$ cat src/rtl/inactivity_watchdog.sv
// Inactivity watchdog: prescaled tick timebase, button/kick idle counter, warning and
// fixed-width timeout reset pulse. Define WDT_DEBOUNCE_EN to debounce the synchronised buttons.
module inactivity_watchdog #(
  parameter int unsigned CLK_HZ     = 4000000,
  parameter int unsigned TICK_HZ    = 1,
  parameter int unsigned N_BTN      = 3,
  parameter int unsigned TIMEOUT_S  = 10,
  parameter int unsigned WARN_S     = 2,
  parameter int unsigned RST_CYCLES = 4,
  parameter int unsigned DEB_CYCLES = 8
) (
  input  logic                           i_clk_in,
  input  logic                           i_reset_n,
  input  logic                           i_enable,
  input  logic [N_BTN-1:0]               i_btn,
  input  logic                           i_kick,
  output logic                           o_tick,
  output logic                           o_tick_sq,
  output logic [$clog2(TIMEOUT_S+1)-1:0] o_sec_cnt,
  output logic                           o_warn,
  output logic                           o_rst_out,
  output logic [7:0]                     o_expire_cnt
);

  localparam int unsigned DIV = CLK_HZ / TICK_HZ;
  localparam int unsigned PW  = (DIV > 1) ? $clog2(DIV) : 1;
  localparam int unsigned SW  = $clog2(TIMEOUT_S + 1);
  localparam int unsigned FW  = (RST_CYCLES > 1) ? $clog2(RST_CYCLES) : 1;

  typedef enum logic [1:0] {StRun, StWarn, StFire} state_e;

  logic [PW-1:0]    r_pcnt, w_pcnt_d;
  logic             r_tick_sq, w_tick;
  logic [N_BTN-1:0] r_sync1, r_sync2, w_btn_act;
  logic             w_activity;
  state_e           r_state, w_state_d;
  logic [SW-1:0]    r_sec, w_sec_d, w_sec_inc;
  logic [FW-1:0]    r_fire, w_fire_d;
  logic             r_rst_out, w_rst_d, r_warn;
  logic [7:0]       r_exp, w_exp_d;

  // Free-running prescaler; never realigned by activity.
  assign w_tick   = (r_pcnt == PW'(DIV - 1));
  assign w_pcnt_d = w_tick ? '0 : r_pcnt + 1'b1;

  always_ff @(posedge i_clk_in or negedge i_reset_n) begin
    if (!i_reset_n) begin
      r_pcnt    <= '0;
      r_tick_sq <= 1'b0;
      r_sync1   <= '0;
      r_sync2   <= '0;
    end else begin
      r_pcnt    <= w_pcnt_d;
      r_tick_sq <= (w_pcnt_d >= PW'(DIV / 2));
      r_sync1   <= i_btn;
      r_sync2   <= r_sync1;
    end
  end

`ifdef WDT_DEBOUNCE_EN
  localparam int unsigned DW = (DEB_CYCLES > 1) ? $clog2(DEB_CYCLES) : 1;
  logic [N_BTN-1:0]         r_deb;
  logic [N_BTN-1:0][DW-1:0] r_deb_cnt;

  // Debounced bit follows the synchroniser only after DEB_CYCLES consecutive differing cycles.
  always_ff @(posedge i_clk_in or negedge i_reset_n) begin
    if (!i_reset_n) begin
      r_deb     <= '0;
      r_deb_cnt <= '0;
    end else begin
      for (int i = 0; i < int'(N_BTN); i++) begin
        if (r_sync2[i] != r_deb[i]) begin
          if (r_deb_cnt[i] == DW'(DEB_CYCLES - 1)) begin
            r_deb[i]     <= r_sync2[i];
            r_deb_cnt[i] <= '0;
          end else begin
            r_deb_cnt[i] <= r_deb_cnt[i] + 1'b1;
          end
        end else begin
          r_deb_cnt[i] <= '0;
        end
      end
    end
  end

  assign w_btn_act = r_deb;
`else
  assign w_btn_act = r_sync2;
`endif

  assign w_activity = (|w_btn_act) | i_kick;
  assign w_sec_inc  = r_sec + 1'b1;

  always_comb begin
    w_state_d = r_state;
    w_sec_d   = r_sec;
    w_fire_d  = r_fire;
    w_rst_d   = r_rst_out;
    w_exp_d   = r_exp;
    unique case (r_state)
      StRun, StWarn: begin
        if (!i_enable || w_activity) begin
          w_sec_d   = '0;
          w_state_d = StRun;
        end else if (w_tick) begin
          if (r_sec == SW'(TIMEOUT_S - 1)) begin
            w_state_d = StFire;
            w_sec_d   = '0;
            w_fire_d  = '0;
            w_rst_d   = 1'b1;
            w_exp_d   = (r_exp == 8'hFF) ? r_exp : r_exp + 8'd1;
          end else begin
            w_sec_d   = w_sec_inc;
            w_state_d = (w_sec_inc >= SW'(TIMEOUT_S - WARN_S)) ? StWarn : StRun;
          end
        end
      end
      StFire: begin
        // Pulse always runs to completion regardless of enable, ticks or activity.
        if (r_fire == FW'(RST_CYCLES - 1)) begin
          w_state_d = StRun;
          w_rst_d   = 1'b0;
          w_fire_d  = '0;
        end else begin
          w_fire_d = r_fire + 1'b1;
        end
      end
      default: begin
        w_state_d = StRun;
        w_sec_d   = '0;
        w_rst_d   = 1'b0;
      end
    endcase
  end

  always_ff @(posedge i_clk_in or negedge i_reset_n) begin
    if (!i_reset_n) begin
      r_state   <= StRun;
      r_sec     <= '0;
      r_fire    <= '0;
      r_rst_out <= 1'b0;
      r_warn    <= 1'b0;
      r_exp     <= '0;
    end else begin
      r_state   <= w_state_d;
      r_sec     <= w_sec_d;
      r_fire    <= w_fire_d;
      r_rst_out <= w_rst_d;
      r_warn    <= (w_state_d == StWarn);
      r_exp     <= w_exp_d;
    end
  end

  assign o_tick       = w_tick;
  assign o_tick_sq    = r_tick_sq;
  assign o_sec_cnt    = r_sec;
  assign o_warn       = r_warn;
  assign o_rst_out    = r_rst_out;
  assign o_expire_cnt = r_exp;

endmodule
$ cat config.mk
export PLATFORM = ihp-sg13g2
export DESIGN_NAME = inactivity_watchdog
export DESIGN_NICKNAME = d
export VERILOG_FILES = /design/src/rtl/inactivity_watchdog.sv
export SDC_FILE = /design/constraint.sdc
export NUM_CORES = 1
export LEC_CHECK = 0
export BUFFER_PORTS_ARGS = -buffer_cell sg13g2_buf_2
export CAP_MARGIN = 0
export CELL_PAD_IN_SITES_DETAIL_PLACEMENT = 1
export CELL_PAD_IN_SITES_GLOBAL_PLACEMENT = 2
export CORE_UTILIZATION = 40
export CTS_BUF_LIST = sg13g2_buf_4 sg13g2_buf_8 sg13g2_buf_16
export DETAILED_ROUTE_END_ITERATION = 6
export GPL_ROUTABILITY_DRIVEN = 0
export HOLD_SLACK_MARGIN = 0.03
export PLACE_DENSITY = 0.85
export SLEW_MARGIN = 20
export SYNTH_ARGS = -nofsm -noshare
export SYNTH_HDL_FRONTEND = slang
export SYNTH_SLANG_ARGS = --single-unit
$ cat constraint.sdc
create_clock -name i_clk_in -period 2 [get_ports i_clk_in]
set_input_delay 0.2 -clock i_clk_in [delete_from_list [all_inputs] [get_ports i_clk_in]]
set_output_delay 0.2 -clock i_clk_in [all_outputs]
set_load 0.02 [all_outputs]
==> results of run 1 <==
worst max-delay path: stages (launching register included):
cell	delay [ns]
dfrbpq_1	0.24
nor4_1	0.18
nand4_1	0.29
nor3_2	0.16
buf_1	0.19
buf_1	0.17
buf_2	0.13
worst max path at each step:
stage	startpoint	to	slack, ns	cells after the start
after floorplan	r_pcnt[0]	o_expire_cnt[3]	0.61	8
after global placement	r_pcnt[8]	o_expire_cnt[6]	0.43	7
after detailed placement	r_pcnt[8]	o_expire_cnt[6]	0.39	7
after global routing	r_pcnt[8]	o_tick	0.03	6
after CTS	r_pcnt[8]	o_tick	0.19	6
final	r_pcnt[8]	o_tick	0.21	6
stage by stage:
stage               power [mW]  setup slack [ns]  utilization
floorplan                 1.25             0.610            -
global placement          1.26             0.426        0.443
detailed placement        1.26             0.386        0.443
CTS                       1.63             0.194        0.458
global route              1.66            0.0291        0.458
finish                    1.61             0.212        0.458
synthesized netlist by cell type, drive strengths merged, types with 3 or more instances:
| cell type | number | area [um^2] |
|---|---|---|
| xor2 | 11 | 160 |
| nor4 | 5 | 65.3 |
| xnor2 | 11 | 160 |
| a21o | 3 | 38.1 |
| nor2 | 15 | 109 |
| a21oi | 6 | 54.4 |
| nor2b | 5 | 45.4 |
| nand2b | 4 | 36.3 |
| nand4 | 9 | 98.0 |
| nand2 | 20 | 145 |
| nor3 | 11 | 107 |
| inv | 7 | 38.1 |
| or2 | 5 | 45.4 |
| o21ai | 21 | 191 |
| buf | 4 | 38.1 |
| nand3 | 14 | 127 |
| dfrbpq | 46 | 2250 |
metal layers:
layer,track usage,vias up,wire length (um)
Metal1,-,839,-
Metal2,0.135,710,3490
Metal3,0.0835,4,2810
Metal4,0,0,15
Metal5,0,-,0
kinds of logic after synthesis:
group                     count (synthesis)  synth area share
and+or+nand+nor                          94             0.224
DFF                                      46             0.584
AOI/OAI and AO/OA                        32            0.0800
xor gates and xnor gates                 22            0.0828
buffers and inverters                    11            0.0198
muxes                                     2           0.00941
area by class of cell:
class / count / area, um^2
fillers: 614 / 5020
flip-flops and latches: 46 / 2250
multi-input cells: 150 / 1530
repair buffers: 33 / 279
clock buffers: 9 / 131
inverters: 7 / 38.1
clock inverters: 2 / 10.9
flip-flops by register name, summed over array words and instances (netlist names):
signal	cells
o_expire_cnt	8
o_rst_out	1
o_sec_cnt	4
o_tick_sq	1
o_warn	1
r_fire	2
r_pcnt	22
r_state	1
r_sync1	3
r_sync2	3
power by group:
group          internal (mW)  switching [mW]
clock                  0.168           0.196
sequential              1.23        0.000733
combinational        0.00533          0.0136
layout by cell type, fill, tap and decap left out:
cell type | synthesis | routed
a21o_1 | 3 | 3
a21oi_1 | 6 | 6
a221oi_1 | 1 | 1
a22oi_1 | 1 | 1
and3_1 | 1 | 1
and4_1 | 2 | 2
buf_1 | 2 | 11
buf_2 | 1 | 22
buf_4 | 1 | 9
dfrbpq_1 | 46 | 46
inv_1 | 7 | 9
mux2_1 | 2 | 2
nand2_1 | 20 | 20
nand2b_1 | 4 | 4
nand3_1 | 14 | 14
nand4_1 | 9 | 9
nor2_1 | 15 | 15
nor2b_1 | 5 | 5
nor3_1 | 10 | 10
nor3_2 | 1 | 1
nor4_1 | 4 | 4
nor4_2 | 1 | 1
o21ai_1 | 21 | 21
or2_1 | 5 | 5
or3_1 | 1 | 1
or4_1 | 2 | 2
xnor2_1 | 11 | 11
xor2_1 | 11 | 11
==> impl_metrics.csv, run 1 <==
group,metric,value,unit
critical_path,r2r_cells,7,
floorplanning,io_pins,23,
detailed_routing,vias,1553,
cts,post_cts.repair.setup_buffers,0,
critical_path,end_kind,"output pin",
placed_design,placedCellCount,236,
sta,report.final.slew_viol_count,0,
sta,fin_skew,0.00505,ns
cts,cts_root_buffer,"buf_4",
run,maxCapViolCount,0,
critical_path,cp-start-kind,"register",
cts,insertion_delay,0.23,ns
global_routing,grt_pass1_wl,10.8,mm
worst_hold_path,hold_depth,1,
sta,period_minus_slack,1.79,ns
cts,cts.repair.resized,0,
sta,tightestPinTransition,0.292,ns
floorplanning,dieHeight,133,um
yosys,netlist_area,3860,um^2
critical_path,cp.required,1.80,ns
detailed_routing,route.detailed.drc,0,
detailed_routing,routed_via_density,6.29,
sta,max_freq,0.559,GHz
sta,final_hold_viol_count,0,
detailed_routing,wl,6.31,mm
cells_and_area,diodes,0,
sta,whs,0.0580,ns
cells_and_area,area_delta_synth_final,9.93,%
outcome,outcome,"complete, no violations",
cts,cts_buffers,9,
floorplanning,die_area,17700,um^2
cts,cts_htree_levels,3,
power,peakVddDrop,0.00268,V
cts,cts_buffer_depth,2,
worst_hold_path,hp-start,"i_btn[0]",
global_routing,grt_antenna_before_repair,0,
power,power_per_cell_area,380,nW/um^2
global_routing,grt_pass1_vias,1799,
detailed_routing,drt_iter0_markers,81,
cts,cts.sinks,46,
critical_path,timing.rr.start,"r_pcnt[8]",
cts,clk_pin_slew,0.04,ns
yosys,syn_nets,214,
critical_path,cp_max_fo,8,
critical_path,r2r_setup_slack,0.38,ns
global_routing,grt_max_degree,9,
cells_and_area,final_cells,247,
cells_and_area,layout-drive-gt1-share,0.134,
floorplanning,start_util,0.417,
placed_design,dp_hpwl,4.89,mm
floorplanning,num_rows,25,
floorplanning,coreArea,9250,um^2
sta,period_share,0.894,
yosys,ys.flop_type,"dfrbpq_1",
critical_path,reg2reg_to,"o_expire_cnt[6]",
sta,rsz0062_at_grt,"no",
sta,fanout_violations,0,
global_routing,grt_overflow,0,
sta,maxSlewHeadroom,0.884,
power,p_leak,311,nW
critical_path,critPathKind,"reg -> out",
detailed_routing,postRouteAntennaNets,0,
yosys,syn_avg_cell_area,18.6,um^2
yosys,syn-instance-count,207,
sta,fin_setup_tns,0,ns
placed_design,placed_area,4100,um^2
worst_hold_path,min_to,"r_sync1[0]",
detailed_routing,drt_first_pass_iters,4,
placed_design,port_buffers,22,
cells_and_area,final_cell_area,4240,um^2
yosys,ys_warn_count,1,
cts,holdBufCountCts,0,
sta,setup_viol,0,
yosys,ys_types,28,
floorplanning,die_w,133,um
worst_hold_path,hp-class,"in -> reg",
yosys,synth_seq_area_share,0.584,
cts,cts_tree,"built",
global_routing,grt_util_all_layers,0.0532,
critical_path,cp.arrival,1.59,ns
detailed_routing,wl_per_cell,25.6,um
yosys,synth-seq-cells,46,
cells_and_area,fin_nets,254,
floorplanning,tap_cells,0,
Note: power is estimated with default switching activity, not from simulation.
==> inputs of run 2 (changes only) <==
BUFFER_PORTS_ARGS = unset   (was -buffer_cell sg13g2_buf_2)
CORE_UTILIZATION = 42   (was 40)
CTS_BUF_LIST = unset   (was sg13g2_buf_4 sg13g2_buf_8 sg13g2_buf_16)
DONT_BUFFER_PORTS = 1   (was unset)
PLACE_DENSITY = 0.84   (was 0.85)
==> run 2 against run 1 <==
Against the previous run: setup slack improved by 0.041 ns; flip-flop and latch count did not move; fmax rose by 2.3%; clock skew rose by 0.0032 ns; largest cell class unchanged.
==> impl_metrics.csv, run 2 (synthesis gave the netlist of run 1 again) <==
group,metric,value,unit
cells_and_area,area_delta_synth_final,4.89,%
cells_and_area,diodes,0,
critical_path,cp.arrival,1.55,ns
cts,cts_buffer_depth,2,
cts,clk_pin_slew,0.05,ns
detailed_routing,drt_first_pass_iters,4,
sta,max_freq,0.572,GHz
floorplanning,dieHeight,131,um
detailed_routing,vias,1508,
critical_path,timing.rr.start,"r_pcnt[0]",
sta,report.final.slew_viol_count,0,
floorplanning,die_area,17100,um^2
cts,cts_tree,"built",
critical_path,cp.required,1.80,ns
detailed_routing,wl_metal3,2.85,mm
sta,fanout_violations,0,
floorplanning,io_pins,23,
detailed_routing,route.detailed.drc,0,
global_routing,grt_overflow,0,
sta,period_minus_slack,1.75,ns
placed_design,placedCellCount,208,
detailed_routing,wl,6.28,mm
detailed_routing,routed_via_density,6.79,
floorplanning,start_util,0.445,
global_routing,grt_antenna_before_repair,0,
cells_and_area,largest_register_ffs,22,
critical_path,cp-start-kind,"register",
cells_and_area,final_cells,222,
critical_path,end_kind,"output pin",
detailed_routing,drt_iter0_markers,130,
power,power_per_cell_area,395,nW/um^2
floorplanning,die_w,131,um
cells_and_area,regMostFlops,"r_pcnt",
critical_path,cp_max_fo,7,
detailed_routing,dr_wl_metal4,107,um
sta,setup_viol,0,
cts,insertion_delay,0.23,ns
sta,maxSlewHeadroom,0.873,
placed_design,port_buffers,0,
outcome,outcome,"complete, no violations",
sta,period_share,0.874,
critical_path,reg2reg_to,"o_expire_cnt[4]",
floorplanning,num_rows,24,
sta,rsz0062_at_grt,"no",
cts,cts.repair.resized,0,
global_routing,grt_pass1_vias,1623,
worst_hold_path,hp-class,"in -> async",
sta,fin_skew,0.00830,ns
detailed_routing,wl_metal2,3.32,mm
critical_path,critPathKind,"reg -> out",
cells_and_area,fin_nets,229,
sta,fin_setup_tns,0,ns
cells_and_area,layout-drive-gt1-share,0.0495,
global_routing,grt_util_all_layers,0.0547,
run,maxCapViolCount,0,
cts,cts_buffers,9,
critical_path,r2r_setup_slack,0.35,ns
cells_and_area,final_core_util,0.467,
cts,cts_root_buffer,"buf_4",
placed_design,dp_hpwl,4.67,mm
critical_path,r2r_cells,6,
power,p_leak,285,nW
cells_and_area,layout.cells.most_common_list,"dfrbpq_1, o21ai_1, nand2_1",
detailed_routing,wl_per_cell,28.3,um
sta,tightestPinTransition,0.317,ns
cts,cts_htree_levels,3,
floorplanning,coreArea,8670,um^2
cells_and_area,final_common_cell,"dfrbpq_1",
global_routing,grt_pass1_wl,10.4,mm
floorplanning,tap_cells,0,
detailed_routing,postRouteAntennaNets,0,
cts,cts.sinks,46,
power,peakVddDrop,0.00457,V
sta,final_hold_viol_count,0,
global_routing,grt_max_degree,47,
==> run 2: changes by cell type in the layout (fill, tap and decap cells not counted), sizes merged <==
| cell | before | now |
|---|---|---|
| dlygate4sd3 | 0 | 3 |
| buf | 42 | 14 |
==> run 2: how the worst max path moves through the flow <==
| stage | slack [ns] | to | depth (start not counted) | from |
|---|---|---|---|---|
| 5_1_grt | 0.08 | o_tick | 5 | r_pcnt[8] |
| 3_5_place_dp | 0.36 | o_expire_cnt[4] | 6 | r_pcnt[0] |
| 2_1_floorplan | 0.61 | o_expire_cnt[3] | 8 | r_pcnt[0] |
| 3_3_place_gp | 0.39 | o_expire_cnt[4] | 6 | r_pcnt[8] |
| 6_report | 0.25 | o_tick | 5 | r_pcnt[0] |
| 4_1_cts | 0.22 | o_tick | 5 | r_pcnt[0] |
==> run 2: power breakdown <==
group | switching (mW) | total [mW] | internal [mW]
sequential | 0.000738 | 1.23 | 1.23
combinational | 0.00142 | 0.00521 | 0.00377
clock | 0.195 | 0.364 | 0.168
total | 0.197 | 1.60 | 1.40
==> run 2: layout make-up <==
class / instances / area (um^2)
Fill cell: 566 / 4620
Multi-Input combinational cell: 150 / 1530
Sequential cell: 46 / 2250
Clock inverter: 2 / 10.9
Clock buffer: 9 / 131
Inverter: 7 / 38.1
Timing Repair Buffer: 8 / 85.3
==> run 2: metal layers <==
metal   share of wire  GRT usage
Metal4          0.017          0
Metal3           0.45     0.0854
Metal2           0.53      0.140
Metal5              0          0
==> run 2: worst max-delay path, stage by stage (launching register included) <==
cell and delay [ns]:
dfrbpq_1 0.24, nand4_1 0.32, or2_1 0.22, nor3_2 0.14
buf_1 0.18, buf_1 0.22
==> run 2: metrics by stage <==
stage / hold slack [ns] / setup WS [ns] / area (um^2) / total power [mW]
2_1_floorplan: 0.184 / 0.610 / 3860 / 1.25
3_3_place_gp: 0.190 / 0.387 / 3850 / 1.25
3_5_place_dp: 0.185 / 0.356 / 3850 / 1.25
4_1_cts: 0.0722 / 0.220 / 4040 / 1.61
5_1_grt: 0.0481 / 0.0813 / 4040 / 1.64
6_report: 0.0672 / 0.253 / 4040 / 1.60
==> run 2: repair_timing <==
action | 4_1_cts | 5_1_grt
hold buffers | 3 | 0
hold endpoints to repair | 3 | 0
setup buffers | 0 | 0
==> inputs of run 3 (changes only) <==
REMOVE_ABC_BUFFERS = 1   (was unset)
==> run 3 against run 2 <==
Against the previous run: global-route usage barely moved; setup slack better by 0.086 ns; clock skew is essentially flat; first-iteration DRC count down 42%; critical path depth rose by 1; flip-flop and latch count is the same; hold slack worse by 0.0037 ns; cell area unchanged; wire length grew 1.8%; clock power grew 1%; largest power group unchanged.
==> impl_metrics.csv, run 3 (synthesis gave the netlist of run 1 again) <==
group,metric,value,unit
floorplanning,dieHeight,131,um
cells_and_area,largest_register_ffs,22,
floorplanning,start_util,0.445,
detailed_routing,wl_per_cell,28.8,um
floorplanning,coreArea,8670,um^2
critical_path,critPathKind,"reg -> reg",
sta,max_freq,0.602,GHz
power,intPower,1.40,mW
power,sw_frac_of_total,0.126,
critical_path,cp.required,2.10,ns
cells_and_area,fin_nets,229,
critical_path,r2r_setup_slack,0.34,ns
cells_and_area,layout-drive-gt1-share,0.0495,
detailed_routing,drt_iter0_markers,76,
detailed_routing,wl_metal2,3.66,mm
power,pwr-share-comb,0.003,
detailed_routing,postRouteAntennaNets,0,
cts,cts.sinks,46,
global_routing,grt_pass1_vias,1621,
outcome,outcome,"complete, no violations",
critical_path,worstPathCellList,"nor4_1, nand4_1, nor4_2, nand4_1, nor2_1, xor2_1",
cts,holdBufCountCts,3,
detailed_routing,drt_first_pass_iters,4,
placed_design,dp_hpwl,4.71,mm
detailed_routing,wl,6.39,mm
sta,whs,0.0635,ns
cts,cts_root_buffer,"buf_4",
critical_path,startpoint,"r_pcnt[8]",
critical_path,cp-start-kind,"register",
power,power_per_cell_area,396,nW/um^2
power,pwr-share-clk,0.230,
power,peakVddDrop,0.00294,V
floorplanning,io_pins,23,
critical_path,worst-path-buf-inv,0,
power,seqPwrFrac,0.767,
cts,cts_buffers,9,
power,switching_power,201,uW
critical_path,cp.arrival,1.76,ns
detailed_routing,vias,1494,
cells_and_area,final_cells,222,
critical_path,timing.rr.start,"r_pcnt[8]",
cts,clk_pin_slew,0.05,ns
cells_and_area,final_cell_area,4040,um^2
run,maxCapViolCount,0,
cells_and_area,final_common_cell,"dfrbpq_1",
critical_path,cp_max_fo,8,
cells_and_area,regMostFlops,"r_pcnt",
detailed_routing,wl_metal3,2.68,mm
cells_and_area,diodes,0,
cells_and_area,final_core_util,0.467,
global_routing,grt_util_all_layers,0.0544,
critical_path,path_depth,6,
critical_path,reg2reg_to,"o_expire_cnt[4]",
sta,tightestPinTransition,0.314,ns
detailed_routing,routed_via_density,6.73,
floorplanning,die_w,131,um
critical_path,cp-endpoint,"o_expire_cnt[4]",
floorplanning,die_area,17100,um^2
sta,fanout_violations,0,
placed_design,port_buffers,0,
sta,report.final.slew_viol_count,0,
critical_path,cp_top_family,"simple AND/OR/NAND/NOR gates",
placed_design,placedCellCount,208,
cells_and_area,area_delta_synth_final,4.89,%
placed_design,pre_cts_ws,0.370,ns
critical_path,r2r_cells,6,
detailed_routing,route.detailed.drc,0,
cells_and_area,layout.cells.most_common_list,"dfrbpq_1, o21ai_1, nand2_1",
floorplanning,num_rows,24,
placed_design,placed_area,3850,um^2
cts,insertion_delay,0.23,ns
global_routing,grt_overflow,0,
sta,period_share,0.831,
power,p_leak,287,nW
cts,cts_tree,"built",
sta,final_hold_viol_count,0,
critical_path,end_kind,"register",
global_routing,grt_antenna_before_repair,0,
sta,maxSlewHeadroom,0.875,
critical_path,cp_slowest_cell,"nand4_1",
sta,rsz0062_at_grt,"no",
global_routing,grt_pass1_wl,10.5,mm
cts,cts_htree_levels,3,
worst_hold_path,hp-class,"in -> async",
sta,period_minus_slack,1.66,ns
cts,cts.repair.resized,0,
sta,fin_skew,0.00875,ns
global_routing,grt_max_degree,47,
cts,cts_buffer_depth,2,
critical_path,cpPeakStageDelay,0.29,ns
cts,post_cts.repair.setup_buffers,0,
detailed_routing,dr_wl_metal4,50,um
sta,worst_slack,0.339,ns
floorplanning,tap_cells,0,
sta,fin_setup_tns,0,ns
sta,setup_viol,0,
power,total_power,1.60,mW
critical_path,crit_path_frequent_cell,"nand4_1",
run 3: per-layer routing:
| metal | track usage | part of all wire | vias up |
|---|---|---|---|
| Metal4 | 0 | 0.0078 | 0 |
| Metal1 | - | - | 795 |
| Metal3 | 0.0864 | 0.42 | 10 |
| Metal2 | 0.137 | 0.57 | 689 |
| Metal5 | 0 | 0 | - |
run 3: power by group through the flow:
stage | logic, mW | registers, mW | clock network, mW
2_1_floorplan | 0.00142 | 1.24 | 0
3_3_place_gp | 0.00183 | 1.24 | 0
3_5_place_dp | 0.00183 | 1.24 | 0
4_1_cts | 0.00523 | 1.23 | 0.379
5_1_grt | 0.00565 | 1.23 | 0.416
6_report | 0.00516 | 1.23 | 0.368
run 3: worst min path at each step:
stage / start / end / slack (ns) / cells after the start
3_3_place_gp: r_sync1[0] / r_sync2[0] / 0.19 / 0
6_report: i_reset_n / o_rst_out / 0.06 / 0
2_1_floorplan: r_sync1[0] / r_sync2[0] / 0.18 / 0
5_1_grt: i_reset_n / o_rst_out / 0.04 / 0
3_5_place_dp: r_sync1[0] / r_sync2[0] / 0.19 / 0
4_1_cts: i_reset_n / o_expire_cnt[3] / 0.07 / 0
run 3: layout make-up:
| cell class | count | area [um^2] |
|---|---|---|
| Fill cell | 560 | 4620 |
| Clock buffer | 9 | 131 |
| Multi-Input combinational cell | 150 | 1530 |
| Inverter | 7 | 38.1 |
| Clock inverter | 2 | 10.9 |
| Timing Repair Buffer | 8 | 85.3 |
| Sequential cell | 46 | 2250 |
run 3: worst register-to-register path: stages, from the launching register on:
cell	delay, ns
dfrbpq_1	0.24
nor4_1	0.18
nand4_1	0.29
nor4_2	0.26
nand4_1	0.29
nor2_1	0.13
xor2_1	0.14
